$ cat src/rtl/muldiv_ctrl.sv
// Multi-cycle MULT/MULTU/DIV/DIVU sequencer owning the HI/LO registers.
// Radix-2 shift-add multiply / restoring divide on magnitudes, with sign fix-up at the end.
module muldiv_ctrl #(
    parameter int unsigned ITER = 32
) (
    input  logic        clk,
    input  logic        reset,
    input  logic        start,
    input  logic        is_div,
    input  logic        Sign,
    input  logic [31:0] in1,
    input  logic [31:0] in2,
    input  logic        flush,
    input  logic        wr_hi,
    input  logic        wr_lo,
    input  logic [31:0] wr_data,
    output logic        busy,
    output logic        done,
    output logic [31:0] hi,
    output logic [31:0] lo
);

    localparam logic [4:0] LastCnt = 5'(ITER - 1);

    typedef enum logic [1:0] {StIdle, StRun, StFix} state_e;

    state_e      state_q, state_d;
    logic [4:0]  cnt_q, cnt_d;
    logic [63:0] acc_q, acc_d;
    logic [31:0] opa_q, opa_d;
    logic        is_div_q, is_div_d;
    logic        neg_res_q, neg_res_d;
    logic        neg_rem_q, neg_rem_d;
    logic        dz_q, dz_d;
    logic [31:0] hi_q, hi_d;
    logic [31:0] lo_q, lo_d;
    logic        busy_q, busy_d;
    logic        done_q, done_d;

    logic [31:0] abs1, abs2;
    logic [32:0] mul_sum;
    logic [63:0] mul_next;
    logic [32:0] div_tmp;
    logic [32:0] div_diff;
    logic [63:0] div_next;
    logic [63:0] prod_neg;
    logic [31:0] rem_neg;
    logic [31:0] quot_neg;

    assign abs1 = (Sign && in1[31]) ? (~in1 + 32'd1) : in1;
    assign abs2 = (Sign && in2[31]) ? (~in2 + 32'd1) : in2;

    // Multiply: acc = {partial product, remaining multiplier bits}
    assign mul_sum  = {1'b0, acc_q[63:32]} + (acc_q[0] ? {1'b0, opa_q} : 33'd0);
    assign mul_next = {mul_sum, acc_q[31:1]};

    // Divide: acc = {partial remainder, dividend/quotient}; subtract as add of ~d + 1
    assign div_tmp  = {acc_q[63:32], acc_q[31]};
    assign div_diff = div_tmp + {1'b1, ~opa_q} + 33'd1;
    assign div_next = div_diff[32] ? {div_tmp[31:0], acc_q[30:0], 1'b0}
                                   : {div_diff[31:0], acc_q[30:0], 1'b1};

    assign prod_neg = ~acc_q + 64'd1;
    assign rem_neg  = ~acc_q[63:32] + 32'd1;
    assign quot_neg = ~acc_q[31:0] + 32'd1;

    always_comb begin
        state_d   = state_q;
        cnt_d     = cnt_q;
        acc_d     = acc_q;
        opa_d     = opa_q;
        is_div_d  = is_div_q;
        neg_res_d = neg_res_q;
        neg_rem_d = neg_rem_q;
        dz_d      = dz_q;
        hi_d      = hi_q;
        lo_d      = lo_q;
        busy_d    = busy_q;
        done_d    = 1'b0;

        unique case (state_q)
            StIdle: begin
                if (start && !flush) begin
                    state_d   = StRun;
                    busy_d    = 1'b1;
                    cnt_d     = 5'd0;
                    is_div_d  = is_div;
                    neg_res_d = Sign & (in1[31] ^ in2[31]);
                    neg_rem_d = Sign & in1[31];
                    dz_d      = is_div & (in2 == 32'd0);
                    opa_d     = is_div ? abs2 : abs1;
                    acc_d     = {32'd0, is_div ? abs1 : abs2};
                end else if (!start) begin
                    if (wr_hi) hi_d = wr_data;
                    if (wr_lo) lo_d = wr_data;
                end
            end
            StRun: begin
                if (flush) begin
                    state_d = StIdle;
                    busy_d  = 1'b0;
                end else begin
                    acc_d = is_div_q ? div_next : mul_next;
                    cnt_d = cnt_q + 5'd1;
                    if (cnt_q == LastCnt) state_d = StFix;
                end
            end
            StFix: begin
                state_d = StIdle;
                busy_d  = 1'b0;
                if (!flush) begin
                    done_d = 1'b1;
                    if (is_div_q) begin
                        hi_d = neg_rem_q ? rem_neg : acc_q[63:32];
                        // Divide by zero keeps the all-ones quotient regardless of sign
                        lo_d = (neg_res_q && !dz_q) ? quot_neg : acc_q[31:0];
                    end else begin
                        {hi_d, lo_d} = neg_res_q ? prod_neg : acc_q;
                    end
                end
            end
            default: begin
                state_d = StIdle;
                busy_d  = 1'b0;
            end
        endcase
    end

    always_ff @(posedge clk or negedge reset) begin
        if (!reset) begin
            state_q   <= StIdle;
            cnt_q     <= 5'd0;
            acc_q     <= 64'd0;
            opa_q     <= 32'd0;
            is_div_q  <= 1'b0;
            neg_res_q <= 1'b0;
            neg_rem_q <= 1'b0;
            dz_q      <= 1'b0;
            hi_q      <= 32'd0;
            lo_q      <= 32'd0;
            busy_q    <= 1'b0;
            done_q    <= 1'b0;
        end else begin
            state_q   <= state_d;
            cnt_q     <= cnt_d;
            acc_q     <= acc_d;
            opa_q     <= opa_d;
            is_div_q  <= is_div_d;
            neg_res_q <= neg_res_d;
            neg_rem_q <= neg_rem_d;
            dz_q      <= dz_d;
            hi_q      <= hi_d;
            lo_q      <= lo_d;
            busy_q    <= busy_d;
            done_q    <= done_d;
        end
    end

    assign busy = busy_q;
    assign done = done_q;
    assign hi   = hi_q;
    assign lo   = lo_q;

endmodule

$ cat config.mk
export PLATFORM = ihp-sg13g2
export DESIGN_NAME = muldiv_ctrl
export DESIGN_NICKNAME = d
export VERILOG_FILES = /design/src/rtl/muldiv_ctrl.sv
export SDC_FILE = /design/constraint.sdc
export NUM_CORES = 1
export LEC_CHECK = 0
export ABC_AREA = 1
export BUFFER_PORTS_ARGS = -buffer_cell sg13g2_buf_2
export CORE_UTILIZATION = 43
export CTS_BUF_LIST = sg13g2_buf_4
export CTS_CLUSTER_DIAMETER = 200
export DETAILED_ROUTE_END_ITERATION = 16
export GPL_TIMING_DRIVEN = 0
export MAX_ROUTING_LAYER = Metal4
export SKIP_LAST_GASP = 1
export SLEW_MARGIN = 20
export SYNTH_ARGS = -nofsm -noshare
export SYNTH_HDL_FRONTEND = slang
export SYNTH_SLANG_ARGS = --single-unit
$ cat constraint.sdc
create_clock -name clk -period 5.6 [get_ports clk]
set_clock_uncertainty 0.2 [all_clocks]
set_input_delay 1.12 -clock clk [delete_from_list [all_inputs] [get_ports clk]]
set_output_delay 1.12 -clock clk [all_outputs]
set_load 0.005 [all_outputs]
Word level (Yosys, flattened, before mapping)
Cells that the tools add are included.

operators by class
  mux-type cells = 37
  reduce and logical (&&, ||, !) cells = 16
  equality and inequality tests = 12
  $add $sub $neg = 9
  bitwise operators = 10

operator list
  kind                                            number
  2-to-1 mux 32 bit                               17
  2-to-1 mux 64 bit                               5
  NOT 32 bit                                      5
  adder 32 x 1 -> 32 bit (second input constant)  4
  case mux 32 bit (2 select lines)                2
  case mux 64 bit (2 select lines)                1
  adder 64 x 1 -> 64 bit (second input constant)  1
  NOT 64 bit                                      1
  adder 32 x 32 -> 33 bit                         1
  adder 33 x 1 -> 33 bit (second input constant)  1
  adder 33 bit                                    1
  logical NOT 32 bit                              1
  != test 2 bit (second input constant)           8
  2-to-1 mux 5 bit                                2
  case mux 5 bit (2 select lines)                 1
  AND reduction 5 bit                             2
  2-to-1 mux 2 bit                                3
  AND reduction 2 bit                             3
  adder 5 x 1 -> 5 bit (second input constant)    1
  == test 5 bit (second input constant)           1
  logical AND 1 bit                               4
  2-to-1 mux 1 bit                                4
  case mux 2 bit (2 select lines)                 1
  nonzero test 2 bit                              2
  other kinds (9)                                 12

word-level totals
  register bits after elaboration = 173
  logic and storage cells = 96

Depth between registers and ports, before layout
Gate-level depths: netlist of run 1.

  depth after elaboration = 7
  gate-level depth with buffers = 48

Least setup slack after synthesis of run 1
Ideal clock, no wire load.

  path kind = input port to flip-flop
  start point = input in2[0]
  end point = register acc_q[31]
  data arrival time = 4109 ps
  cell stages on the path = 48
  setup slack = 1164 ps
  buffers on the path = 0
  path through = inv_1 -> nand3b_1 -> or2_1 -> nor2_1 -> inv_1 -> nor2_1 -> inv_1 -> nor2_1 -> inv_1 -> or3_1 -> nor2_2 -> inv_1 -> nor2_1 -> inv_1 -> nor2_1 -> nand2b_1 -> nor2_1 -> inv_1 -> [12 not listed] -> nor2_1 -> nand2b_1 -> nor2_1 -> inv_1 -> nor2_1 -> inv_1 -> nor2_1 -> inv_1 -> nor2_1 -> nand2b_1 -> nor2_1 -> nand2b_1 -> nor2_1 -> inv_1 -> a21oi_1 -> nand2b_1 -> nand3_1 -> a22oi_1

between the ends
  cells in the longest elaborated chain, start to end = 6

RTL lines
  item                              RTL line  source
  start: declaration                12        input logic [31:0] in2,
  NOT 32 bit                        51        assign abs2 = (Sign && in2[31]) ? (~in2 + 32'd1) : in2;
  adder 32 x 1 -> 32 bit            51
  2-to-1 mux 32 bit                 51
  2-to-1 mux 32 bit                 92        acc_d = {32'd0, is_div ? abs1 : abs2};
  2-to-1 mux 64 bit                 83        if (start && !flush) begin
  case mux 64 bit (2 select lines)  81        unique case (state_q)
  end signal: assignment            133       acc_q <= 64'd0;
  end signal: assignment            146       acc_q <= acc_d;
  end: declaration                  29        logic [63:0] acc_q, acc_d;

No other way between the ends. The select of a mux whose other input is x is not followed.
A chain may end at the register's enable or synchronous reset.

Final worst setup path of run 1
  start point = register acc_q[32]
  end point = register acc_q[51]

between the ends
  cells in the longest elaborated chain, start to end = 6
  elaborated cells between the ends (all ways) = 7
  those cells by class = add/sub: 3; mux: 4

RTL lines
  item                                  RTL line  source
  adder 33 bit                          59        assign div_diff = div_tmp + {1'b1, ~opa_q} + 33'd1;
  adder 33 x 1 -> 33 bit                59
  2-to-1 mux 64 bit                     60        assign div_next = div_diff[32] ? {div_tmp[31:0], acc_q[30:0], 1'b0}
  2-to-1 mux 64 bit (*)                 103       acc_d = is_div_q ? div_next : mul_next;
  2-to-1 mux 64 bit (*)                 99        if (flush) begin
  case mux 64 bit (2 select lines) (*)  81

Mark *: on every way between the ends. The rest lies on a longest branch, timed or not. The select of a mux whose other input is x is not followed.

==> metrics.txt, run 1 <==
outcome=finished with violations; failing checks=max-fanout violations; clock buffer depth=3; Area Overhead vs Synth=12.9%; Max IR drop VDD=0.0203 V; initial antenna violation count=0; GRT Residual Overflow=0; post-CTS sizing=0; Avg Inst Size Synth=11.7 µm²; Most used DFF post-synth=dfrbpq_1; Initial DRC Count=1,692; Final period util=0.854; Reg clk slew, reported paths=0.06 ns; Combinational Power Share=0.541; Die X=279 µm; Pwr Density=254 mW/mm²; all-layer global routing usage=0.190; critical path data required time=5.68 ns; vias in the first global route=16,219; clock root cell=buf_4; GP Congestion=0.701; die area=0.0778 mm²; worst-skew pair later-pin latency=0.42 ns; Yosys reg bits=173; Tmin final=4.78 ns; switch share=0.438; Slowest cell on crit path=nor2_1; ant diodes=0; Worst EP arrival=4.86 ns; CTS Buf Count=49; number of remaining DRC errors=0; global-route wire length before repair=120,000 µm; share of cells above drive strength 1=0.105; max_cap viols=0; pre-CTS WS=0.508 ns; Commonest cells post-synth=278 x nand2_1, 262 x inv_1, 244 x o21ai_1, 238 x a21oi_1, 205 x nor2_1; row count=64; dpl hpwl=68,800 µm; PnR worst setup slack=0.816 ns; Setup CP Type=reg -> reg; Hold Buf Count CTS=0; Sink Count=173; Post-Syn Area=0.0256 mm²; post-synthesis sequential area ratio=0.331; CTS tree=done; WL per Instance=32.3 µm; Mapped Nets=2,288; Vias=17,037; Port-buffer cells=168; final hold vios=0; via/cell ratio=6.68; Worst Setup End Kind=flip-flop; Max stage delay on crit path=0.32 ns; Slew Limit Fails=0; Yosys Warn Count=1; Yosys cell types=32; Clock power frac=0.094; pin count of the biggest net entering global routing=17; pins over their fanout limit=1; share of the synthesized area in the top cell type=0.331; Post-DRT Antenna Nets=0; count leader, synth=nand2_1; Int Pwr=0.00412 W; first-pass iteration count of the detailed router=6; Peak Freq=209 MHz; CP top delay family=simple AND/OR/NAND/NOR gates; well tap count=0; H-tree depth=5; Area contributors post-synth=dfrbpq_1 33%, o21ai_1 8.6%, a21oi_1 8.4%; Worst-Margin Slew=0.400 ns; Pleak=1940 nW; final wirelength=82,300 µm; buffers plus inverters on the worst setup path=7; Placed Area=0.0281 mm²; unrepaired setup endpoints after global routing=no; Worst Hold Class=reg -> reg; total core area=0.0589 mm²; Synth area leader=dfrbpq_1; Starting Density=0.435; Setup TNS Final=0 ns; Critical Path Start Type=flip-flop; Rel. slew slack=0.841; Reg power frac=0.366; # setup viols final=0; final net count=2,643; CP max FO=8; Die Y=279 µm; Synth Instances=2,184; fill count=3,841; design area=0.0289 mm²; I/O pin cnt=170; CP most frequent cell=nand2_1; Psw=0.00321 W; postcts setup bufs=0
==> routing by layer <==
metal / vias to the layer above / track usage / wire, µm
Metal1: 8123 / - / -
Metal3: 857 / 0.227 / 38500
Metal2: 8057 / 0.325 / 37200
Metal5: - / - / 0
Metal4: 0 / 0.00642 / 6620
==> logic make-up after synthesis <==
logic type / count (synthesis) / share of synthesized area
flip-flops: 173 / 0.331
AND/OR/NAND/NOR: 850 / 0.275
AO/OA/AOI/OAI: 641 / 0.239
XOR/XNOR: 83 / 0.0471
multiplexers: 1 / 0.000709
buffers and inverters: 436 / 0.107
==> path summary, 6_finish.rpt <==
check | slack [ns] | endpoint | from | cells after the start
min in group asynchronous | 1.15 | lo[5] | reset | 3
worst min register to register | 0.09 | cnt_q[2] | cnt_q[0] | 2
max in group asynchronous | 3.35 | lo[11] | reset | 5
worst max-delay path | 0.82 | acc_q[51] | acc_q[32] | 44
worst min-delay path | 0.09 | cnt_q[2] | cnt_q[0] | 2
worst max register to register | 0.82 | acc_q[51] | acc_q[32] | 44
==> power by group through the flow <==
stage / sequential, W / clock [W] / combinational, W
after global routing: 0.00272 / 0.000736 / 0.00434
after global placement: 0.00270 / 0 / 0.00358
after detailed placement: 0.00270 / 0 / 0.00383
after CTS: 0.00268 / 0.000678 / 0.00385
after floorplan: 0.00260 / 0 / 0.00256
final: 0.00268 / 0.000689 / 0.00396
==> state kept, by name (all words and copies together) (netlist names) <==
signal / count
acc_q: 64
busy: 1
cnt_q: 5
done: 1
dz_q: 1
hi: 32
is_div_q: 1
lo: 32
neg_rem_q: 1
neg_res_q: 1
opa_q: 32
state_q: 2
==> worst reg2reg max path, delay by kind of cell (launching register included) <==
family,cells,stage delay (ns)
AOI/OAI and AO/OA,7,0.86
DFF,1,0.18
buffers and inverters,7,0.90
and+or+nand+nor,30,2.48
==> layout make-up <==
class	instances	area, µm²	area share
Buffer	168	1280	0.0441
Inverter	268	1470	0.0509
Clock inverter	13	70.8	0.00245
Sequential cell	173	8480	0.293
Clock buffer	49	711	0.0246
Multi-Input combinational cell	1575	14400	0.498
Timing Repair Buffer	304	2510	0.0869
==> cell usage in the layout, fill, tap and decap left out, types with 2 or more instances in the layout <==
| cell type | count |
|---|---|
| a21oi_2 | 2 |
| or2_1 | 2 |
| nor2b_1 | 39 |
| buf_1 | 293 |
| inv_2 | 6 |
| nor2_1 | 205 |
| nand3b_1 | 27 |
| nand2b_1 | 59 |
| dfrbpq_1 | 173 |
| xnor2_1 | 35 |
| buf_4 | 53 |
| nor4_1 | 2 |
| a21o_1 | 9 |
| and2_1 | 14 |
| a21oi_1 | 238 |
| inv_1 | 275 |
| a22oi_1 | 148 |
| nand3_1 | 131 |
| nor3_2 | 2 |
| nor2_2 | 16 |
| nand2_2 | 14 |
| o21ai_1 | 244 |
| nand2_1 | 278 |
| xor2_1 | 48 |
| nor3_1 | 50 |
| nand4_1 | 8 |
| buf_2 | 174 |
==> through the flow <==
| step | total power (W) | hold WS (ns) | util | cells |
|---|---|---|---|---|
| global placement | 0.00629 | 0.0838 | 0.461 | 2352 |
| finish | 0.00733 | 0.0906 | 0.491 | 2550 |
| global route | 0.00779 | 0.114 | 0.491 | 2550 |
| floorplan | 0.00516 | 0.0686 | - | 2184 |
| CTS | 0.00720 | 0.0932 | 0.491 | 2550 |
| detailed placement | 0.00653 | 0.0878 | 0.478 | 2488 |
No activity file was read; power rests on OpenSTA's default activity.
==> inputs of run 2 (changes only) <==
--- a/config.mk
+++ b/config.mk
@@ -14,7 +14,6 @@
 export GPL_TIMING_DRIVEN = 0
 export MAX_ROUTING_LAYER = Metal4
 export SKIP_LAST_GASP = 1
-export SLEW_MARGIN = 20
 export SYNTH_ARGS = -nofsm -noshare
 export SYNTH_HDL_FRONTEND = slang
 export SYNTH_SLANG_ARGS = --single-unit
==> constraint.sdc (replaced) <==
create_clock -name clk -period 4 [get_ports clk]
set_clock_uncertainty 0.2 [all_clocks]
set_input_delay 0.8 -clock clk [delete_from_list [all_inputs] [get_ports clk]]
set_output_delay 0.8 -clock clk [all_outputs]
set_load 0.005 [all_outputs]
==> metrics.txt, run 2 (same netlist as run 1, synthesis figures left out) <==
outcome=finished with violations; failing checks=max-fanout violations, negative setup slack; buffers plus inverters on the worst setup path=7 (unchanged); Setup TNS Final=-4.68 ns (-4.68 ns); # setup viols final=31 (+31); Starting Density=0.435 (unchanged); clock root cell=buf_4; clock buffer depth=3 (unchanged); Final period util=1.09 (+0.240); final hold vios=0 (unchanged); Pleak=1870 nW (-3.7%); Metal3 Use GR=0.229 (+0.00211); number of remaining DRC errors=0 (unchanged); PnR worst setup slack=-0.379 ns (-1.19 ns); dpl hpwl=68,400 µm (-0.61%); Slew Limit Fails=0 (unchanged); Metal2 Resource Use GR=0.318 (-0.00686); pin count of the biggest net entering global routing=17 (unchanged); Peak Freq=228 MHz (+9.3%); Slowest cell on crit path=nand3_1; Max stage delay on crit path=0.24 ns (-0.08 ns); Combinational Power Share=0.558 (+0.017); initial antenna violation count=0 (unchanged); Reg power frac=0.352 (-0.014); WL per Instance=31.4 µm (-2.6%); CTS tree=done; vias in the first global route=16,710 (+3.0%); commonest non-fill, non-tap cell in the layout=buf_1; Critical Path Start Type=flip-flop; Initial DRC Count=1,627 (-3.8%); share of cells above drive strength 1=0.142 (+0.0361); Post-DRT Antenna Nets=0 (unchanged); GP Congestion=0.703 (+0.23%); Int Pwr=0.00608 W (+48%); die area=0.0778 mm² (unchanged); Worst Setup End Kind=flip-flop; most frequent cells in the layout=516 x buf_1, 249 x nand2_1, 248 x inv_1; Metal4 Use GR=0.0250 (+0.0186); final wirelength=87,700 µm (+6.6%); Rel. slew slack=0.847 (+0.00653); critical path data required time=4.08 ns (-1.60 ns); Tmin final=4.38 ns (-0.405 ns); Die X=279 µm (unchanged); Die Y=279 µm (unchanged); Vias=18,269 (+7.2%); Top reg by flops=acc_q; Pwr Density=346 mW/mm² (+37%); Psw=0.00474 W (+47%); global-route wire length before repair=123,000 µm (+2.1%); total core area=0.0589 mm² (unchanged); Clock power frac=0.089 (-0.005); well tap count=0 (unchanged); busiest grt layer=Metal2; unrepaired setup endpoints after global routing=yes; final net count=2,882 (+9.0%); Worst EP arrival=4.46 ns (-0.40 ns); first-pass iteration count of the detailed router=5 (-1); max reg flops=64 (unchanged); CP top delay family=simple AND/OR/NAND/NOR gates; Worst Hold Class=reg -> reg; I/O pin cnt=170 (unchanged); Worst-Margin Slew=0.383 ns (-0.0164 ns); via/cell ratio=6.55 (-2.0%); Sink Count=173 (unchanged); CP max FO=6 (-2); worst-skew pair later-pin latency=0.43 ns (about the same); GRT Residual Overflow=0 (unchanged); H-tree depth=5 (unchanged); pins over their fanout limit=1 (unchanged); switch share=0.438 (about the same); Max IR drop VDD=0.0246 V (+21%); Reg clk slew, reported paths=0.05 ns (about the same); max_cap viols=0 (unchanged); Area Overhead vs Synth=22.0%; Port-buffer cells=168 (unchanged); row count=64 (unchanged); Hold Buf Count CTS=0 (unchanged); all-layer global routing usage=0.194 (+0.00441); Fin Hold WS=0.103 ns (+0.0125 ns); Setup CP Type=reg -> reg; CTS Buf Count=49 (unchanged); ant diodes=0 (unchanged)
[run 2: cell types whose count changed in the layout (fill, tap and decap cells not counted), moves of 8 or more]
cell,before,now
a21oi_2,2,14
inv_2,6,27
nand2_1,278,249
inv_1,275,248
buf_1,293,516
nor2_2,16,43
nor3_2,2,10
nor2_1,205,178
nor3_1,50,42
a21oi_1,238,226
nand2_2,14,43
[run 2: worst reg2reg max path: cells and delay by family (launching register included)]
family,cells,stage delay [ns]
AOI/OAI and AO/OA,4,0.39
buffers and inverters,7,0.37
DFF,1,0.23
and+or+nand+nor,34,3.07
[run 2: final cells by class]
class                           instances  area, µm²
Clock buffer                           49        711
Multi-Input combinational cell       1575      14700
Fill cell                            3513      27600
Clock inverter                         13       70.8
Buffer                                159       1230
Sequential cell                       173       8490
Timing Repair Buffer                  552       4470
Inverter                              268       1550
[run 2: power groups by stage]
stage	combinational, W	sequential (W)	clock (W)
2_1_floorplan	0.00358	0.00365	0
3_3_place_gp	0.00502	0.00379	0
3_5_place_dp	0.00533	0.00379	0
4_1_cts	0.00559	0.00377	0.000949
5_1_grt	0.00659	0.00386	0.00103
6_report	0.00604	0.00381	0.000965
[run 2: what timing repair did]
action,in CTS,in global routing
gates resized for setup,32,112
setup buffers,115,161
pin swaps,27,88
setup endpoints to repair,56,71
[run 2: metrics by stage]
step,util,setup slack [ns],cell area [µm²],cells,total power [W]
global placement,0.461,-0.551,27200,2352,0.00881
global route,0.530,-0.501,31200,2789,0.0115
CTS,0.507,-0.00150,29900,2661,0.0103
finish,0.530,-0.379,31200,2789,0.0108
detailed placement,0.478,-0.682,28200,2489,0.00912
floorplan,-,0.00798,25600,2184,0.00723
[run 2: path summary, 6_finish.rpt]
kind	from	endpoint	slack [ns]	cells past startpoint
setup / recovery	acc_q[0]	hi[25]	-0.38	45
hold / removal	lo[8]	lo[8]	0.10	2
setup reg to reg	acc_q[0]	hi[25]	-0.38	45
hold reg to reg	lo[8]	lo[8]	0.10	2
max in group asynchronous	reset	lo[15]	2.15	5
min in group asynchronous	reset	hi[24]	0.67	2
[run 2: metal layers]
| metal | vias to the layer above | wire length (µm) |
|---|---|---|
| Metal5 | - | 0 |
| Metal4 | 0 | 10400 |
| Metal3 | 1184 | 39500 |
| Metal2 | 8495 | 37800 |
| Metal1 | 8590 | - |
==> inputs of run 3 (changes only) <==
--- a/config.mk
+++ b/config.mk
@@ -5,7 +5,6 @@
 export SDC_FILE = /design/constraint.sdc
 export NUM_CORES = 1
 export LEC_CHECK = 0
-export ABC_AREA = 1
 export BUFFER_PORTS_ARGS = -buffer_cell sg13g2_buf_2
 export CORE_UTILIZATION = 43
 export CTS_BUF_LIST = sg13g2_buf_4
==> metrics.txt, run 3 <==
outcome=finished with violations; failing checks=max-fanout violations; unrepaired setup endpoints after global routing=yes; dpl hpwl=70,900 µm (+3.7%); Critical Path Start Type=flip-flop; worst reg2reg path depth=24 (-47%); Worst EP arrival=3.90 ns (-0.56 ns); well tap count=0 (unchanged); WL Metal2=39,700 µm (+5.1%); Pwr Density=255 mW/mm² (-26%); Worst-Margin Slew=0.373 ns (-0.0103 ns); CP most frequent cell=a22oi_1; pin count of the biggest net entering global routing=17 (unchanged); global-route wire length before repair=124,000 µm (+0.78%); Tmin final=3.80 ns (-0.581 ns); pre-CTS WS=-0.350 ns (+0.332 ns); clock root cell=buf_4; Top reg by flops=acc_q; number of remaining DRC errors=0 (unchanged); critical path data required time=4.10 ns (+0.02 ns); Yosys Warn Count=1 (unchanged); vias in the first global route=16,298 (-2.5%); die area=0.0834 mm² (+7.1%); CTS Buf Count=49 (unchanged); Commonest cells post-synth=245 x nor2_1, 231 x a21oi_1, 230 x o21ai_1, 229 x buf_1, 217 x nand2_1; Worst Hold Endpoint=lo[7]; Metal3 wire len=38,800 µm (-1.9%); Reg clk slew, reported paths=0.05 ns (about the same); via/cell ratio=6.68 (+1.9%); Compound-Gate Fraction of Synth Area=0.203 (-0.0363); worst-path cell chain=buf_2 -> buf_2 -> inv_1 -> buf_2 -> or4_1 -> a21oi_1 -> a221oi_1 -> a21o_1 -> a21o_1 -> a22oi_1 -> nor2_1 -> a221oi_1 -> buf_1 -> nor3_1 -> or4_1 -> buf_1 -> a22oi_1 -> or3_1 -> buf_1 -> nand2b_1 -> a22oi_1 -> xnor2_1 -> a22oi_1 -> o21ai_1; all-layer global routing usage=0.180 (-0.0136); Pleak=2110 nW (+13%); first-pass iteration count of the detailed router=5 (unchanged); post-synthesis sequential area ratio=0.306 (-0.0250); Post-Syn Area=0.0277 mm² (+8.1%); WL per Instance=33.5 µm (+6.5%); Die Y=289 µm (+3.5%); Initial DRC Count=1,344 (-17%); Slowest cell on crit path=or4_1; critical path startpoint=acc_q[0]; xor/xnor share of the synthesized area=0.125 (+0.0777); Area contributors post-synth=dfrbpq_1 31%, xnor2_1 8.9%, a21oi_1 7.6%; multiplexer area fraction after synthesis=0.0505 (+0.0498); Most used DFF post-synth=dfrbpq_1; Starting Density=0.438 (+0.00299); largest family of logic cells by synthesized area=simple AND/OR/NAND/NOR gates; fill count=3,928 (+12%); Final period util=0.950 (-0.145); Synth area leader=dfrbpq_1; GP Congestion=0.716 (+1.8%); Area Overhead vs Synth=13.2%; CTS tree=done; row count=66 (+3.1%); Worst Setup End Kind=flip-flop; Worst Hold Class=reg -> reg; flop-to-flop setup slack=0.20 ns (+0.58 ns); Peak Freq=263 MHz (+15%); Yosys reg bits=173 (unchanged); Yosys cell types=34 (+6.3%); H-tree depth=5 (unchanged); GRT Residual Overflow=0 (unchanged); Max IR drop VDD=0.0118 V (-52%); Mapped Nets=2,253 (-1.5%); worst-skew pair later-pin latency=0.43 ns (about the same); depth of the worst hold-timing path=2 (unchanged); clock buffer depth=3 (unchanged); Metal4 WL=7000 µm (-33%); most frequent cells in the layout=397 x buf_1, 244 x nor2_1, 230 x a21oi_1, 230 x o21ai_1, 217 x nand2_1; Port-buffer cells=160 (-4.8%); commonest non-fill, non-tap cell in the layout=buf_1; count leader, synth=nor2_1; initial antenna violation count=0 (unchanged); final hold vios=0 (unchanged); max_cap viols=0 (unchanged); design area=0.0313 mm² (+0.37%); ant diodes=0 (unchanged); Max stage delay on crit path=0.24 ns (about the same); Post-DRT Antenna Nets=0 (unchanged); Placed Area=0.0304 mm² (+7.9%); Die X=289 µm (+3.5%); Rel. slew slack=0.851 (+0.00412); max reg flops=64 (unchanged); final net count=2,645 (-8.2%); share of cells above drive strength 1=0.109 (-0.0331); total core area=0.0632 mm² (+7.4%); final wirelength=85,500 µm (-2.5%); Avg Inst Size Synth=12.9 µm² (+9.9%); hold_sp=lo[7]; share of the synthesized area in the top cell type=0.306 (-0.0250); pins over their fanout limit=1 (unchanged); Vias=17,037 (-6.7%); PnR worst setup slack=0.202 ns (+0.581 ns); Sink Count=173 (unchanged); Setup CP Type=reg -> reg; Hold Buf Count CTS=0 (unchanged); Simple-Gate Fraction of Synth Area=0.230 (-0.0445); worst reg2reg startpoint=acc_q[0]; I/O pin cnt=170 (unchanged); # setup viols final=0 (-100%); CP max FO=8 (+2); Synth Instances=2,149 (-1.6%); Slew Limit Fails=0 (unchanged); r2r endpoint=acc_q[61]
## run 3: power breakdown
part | switching [W] | internal, W
clock | 0.000498 | 0.000459
combinational | 0.00246 | 0.00156
sequential | 0.000114 | 0.00289
## run 3: area by class of cell
type | instances | area (µm²) | area share
plain buffers | 258 | 2000 | 0.0637
flip-flops and latches | 173 | 8480 | 0.270
inverters | 68 | 372 | 0.0119
clock buffers | 49 | 711 | 0.0227
multi-input cells | 1650 | 16900 | 0.540
repair buffers | 341 | 2800 | 0.0893
clock inverters | 13 | 70.8 | 0.00226
## run 3: kinds of logic after synthesis
logic type	count (synthesis)
AND/OR/NAND/NOR	758
AO/OA/AOI/OAI	577
buffers and inverters	326
XOR/XNOR	238
multiplexers	77
flip-flops	173
## run 3: routing by layer
metal,part of all wire,vias to the layer above,GRT usage
Metal5,0,-,-
Metal4,0.082,0,0.0130
Metal3,0.45,904,0.211
Metal2,0.46,8026,0.309
Metal1,-,8107,-
## run 3: repair_timing
| item | 4_1_cts | 5_1_grt |
|---|---|---|
| gates resized for setup | 5 | 19 |
| pin swaps | 2 | 12 |
| setup buffers | 3 | 9 |
| hold endpoints to repair | 0 | 0 |
| endpoints found under the setup margin | 14 | 26 |
## run 3: critical path: cells and delay by family (launching register included)
kind / cells / cell delay (ns)
buffers and inverters: 7 / 1.01
DFF: 1 / 0.21
AOI/OAI and AO/OA: 10 / 1.27
and+or+nand+nor: 6 / 0.84
xor gates and xnor gates: 1 / 0.13
## run 3: metrics by stage
stage                     hold slack (ns)  instances  total power [W]  TNS (ns)  utilization
after global routing                0.104       2552          0.00840   -0.0313        0.496
after global placement             0.0735       2309          0.00668    -0.153        0.461
after floorplan                    0.0696       2149          0.00563         0            -
after CTS                          0.0903       2543          0.00785         0        0.493
after detailed placement           0.0780       2478          0.00690     -3.46        0.480
final                              0.0931       2552          0.00798         0        0.496
## run 3: worst max path at each step
stage / endpoint / slack (ns) / cells after the start
4_1_cts: acc_q[61] / 0.005 / 24
6_report: acc_q[61] / 0.20 / 24
2_1_floorplan: opa_q[30] / 0.38 / 23
5_1_grt: acc_q[59] / -0.03 / 24
3_5_place_dp: acc_q[58] / -0.35 / 24
3_3_place_gp: acc_q[31] / -0.09 / 22
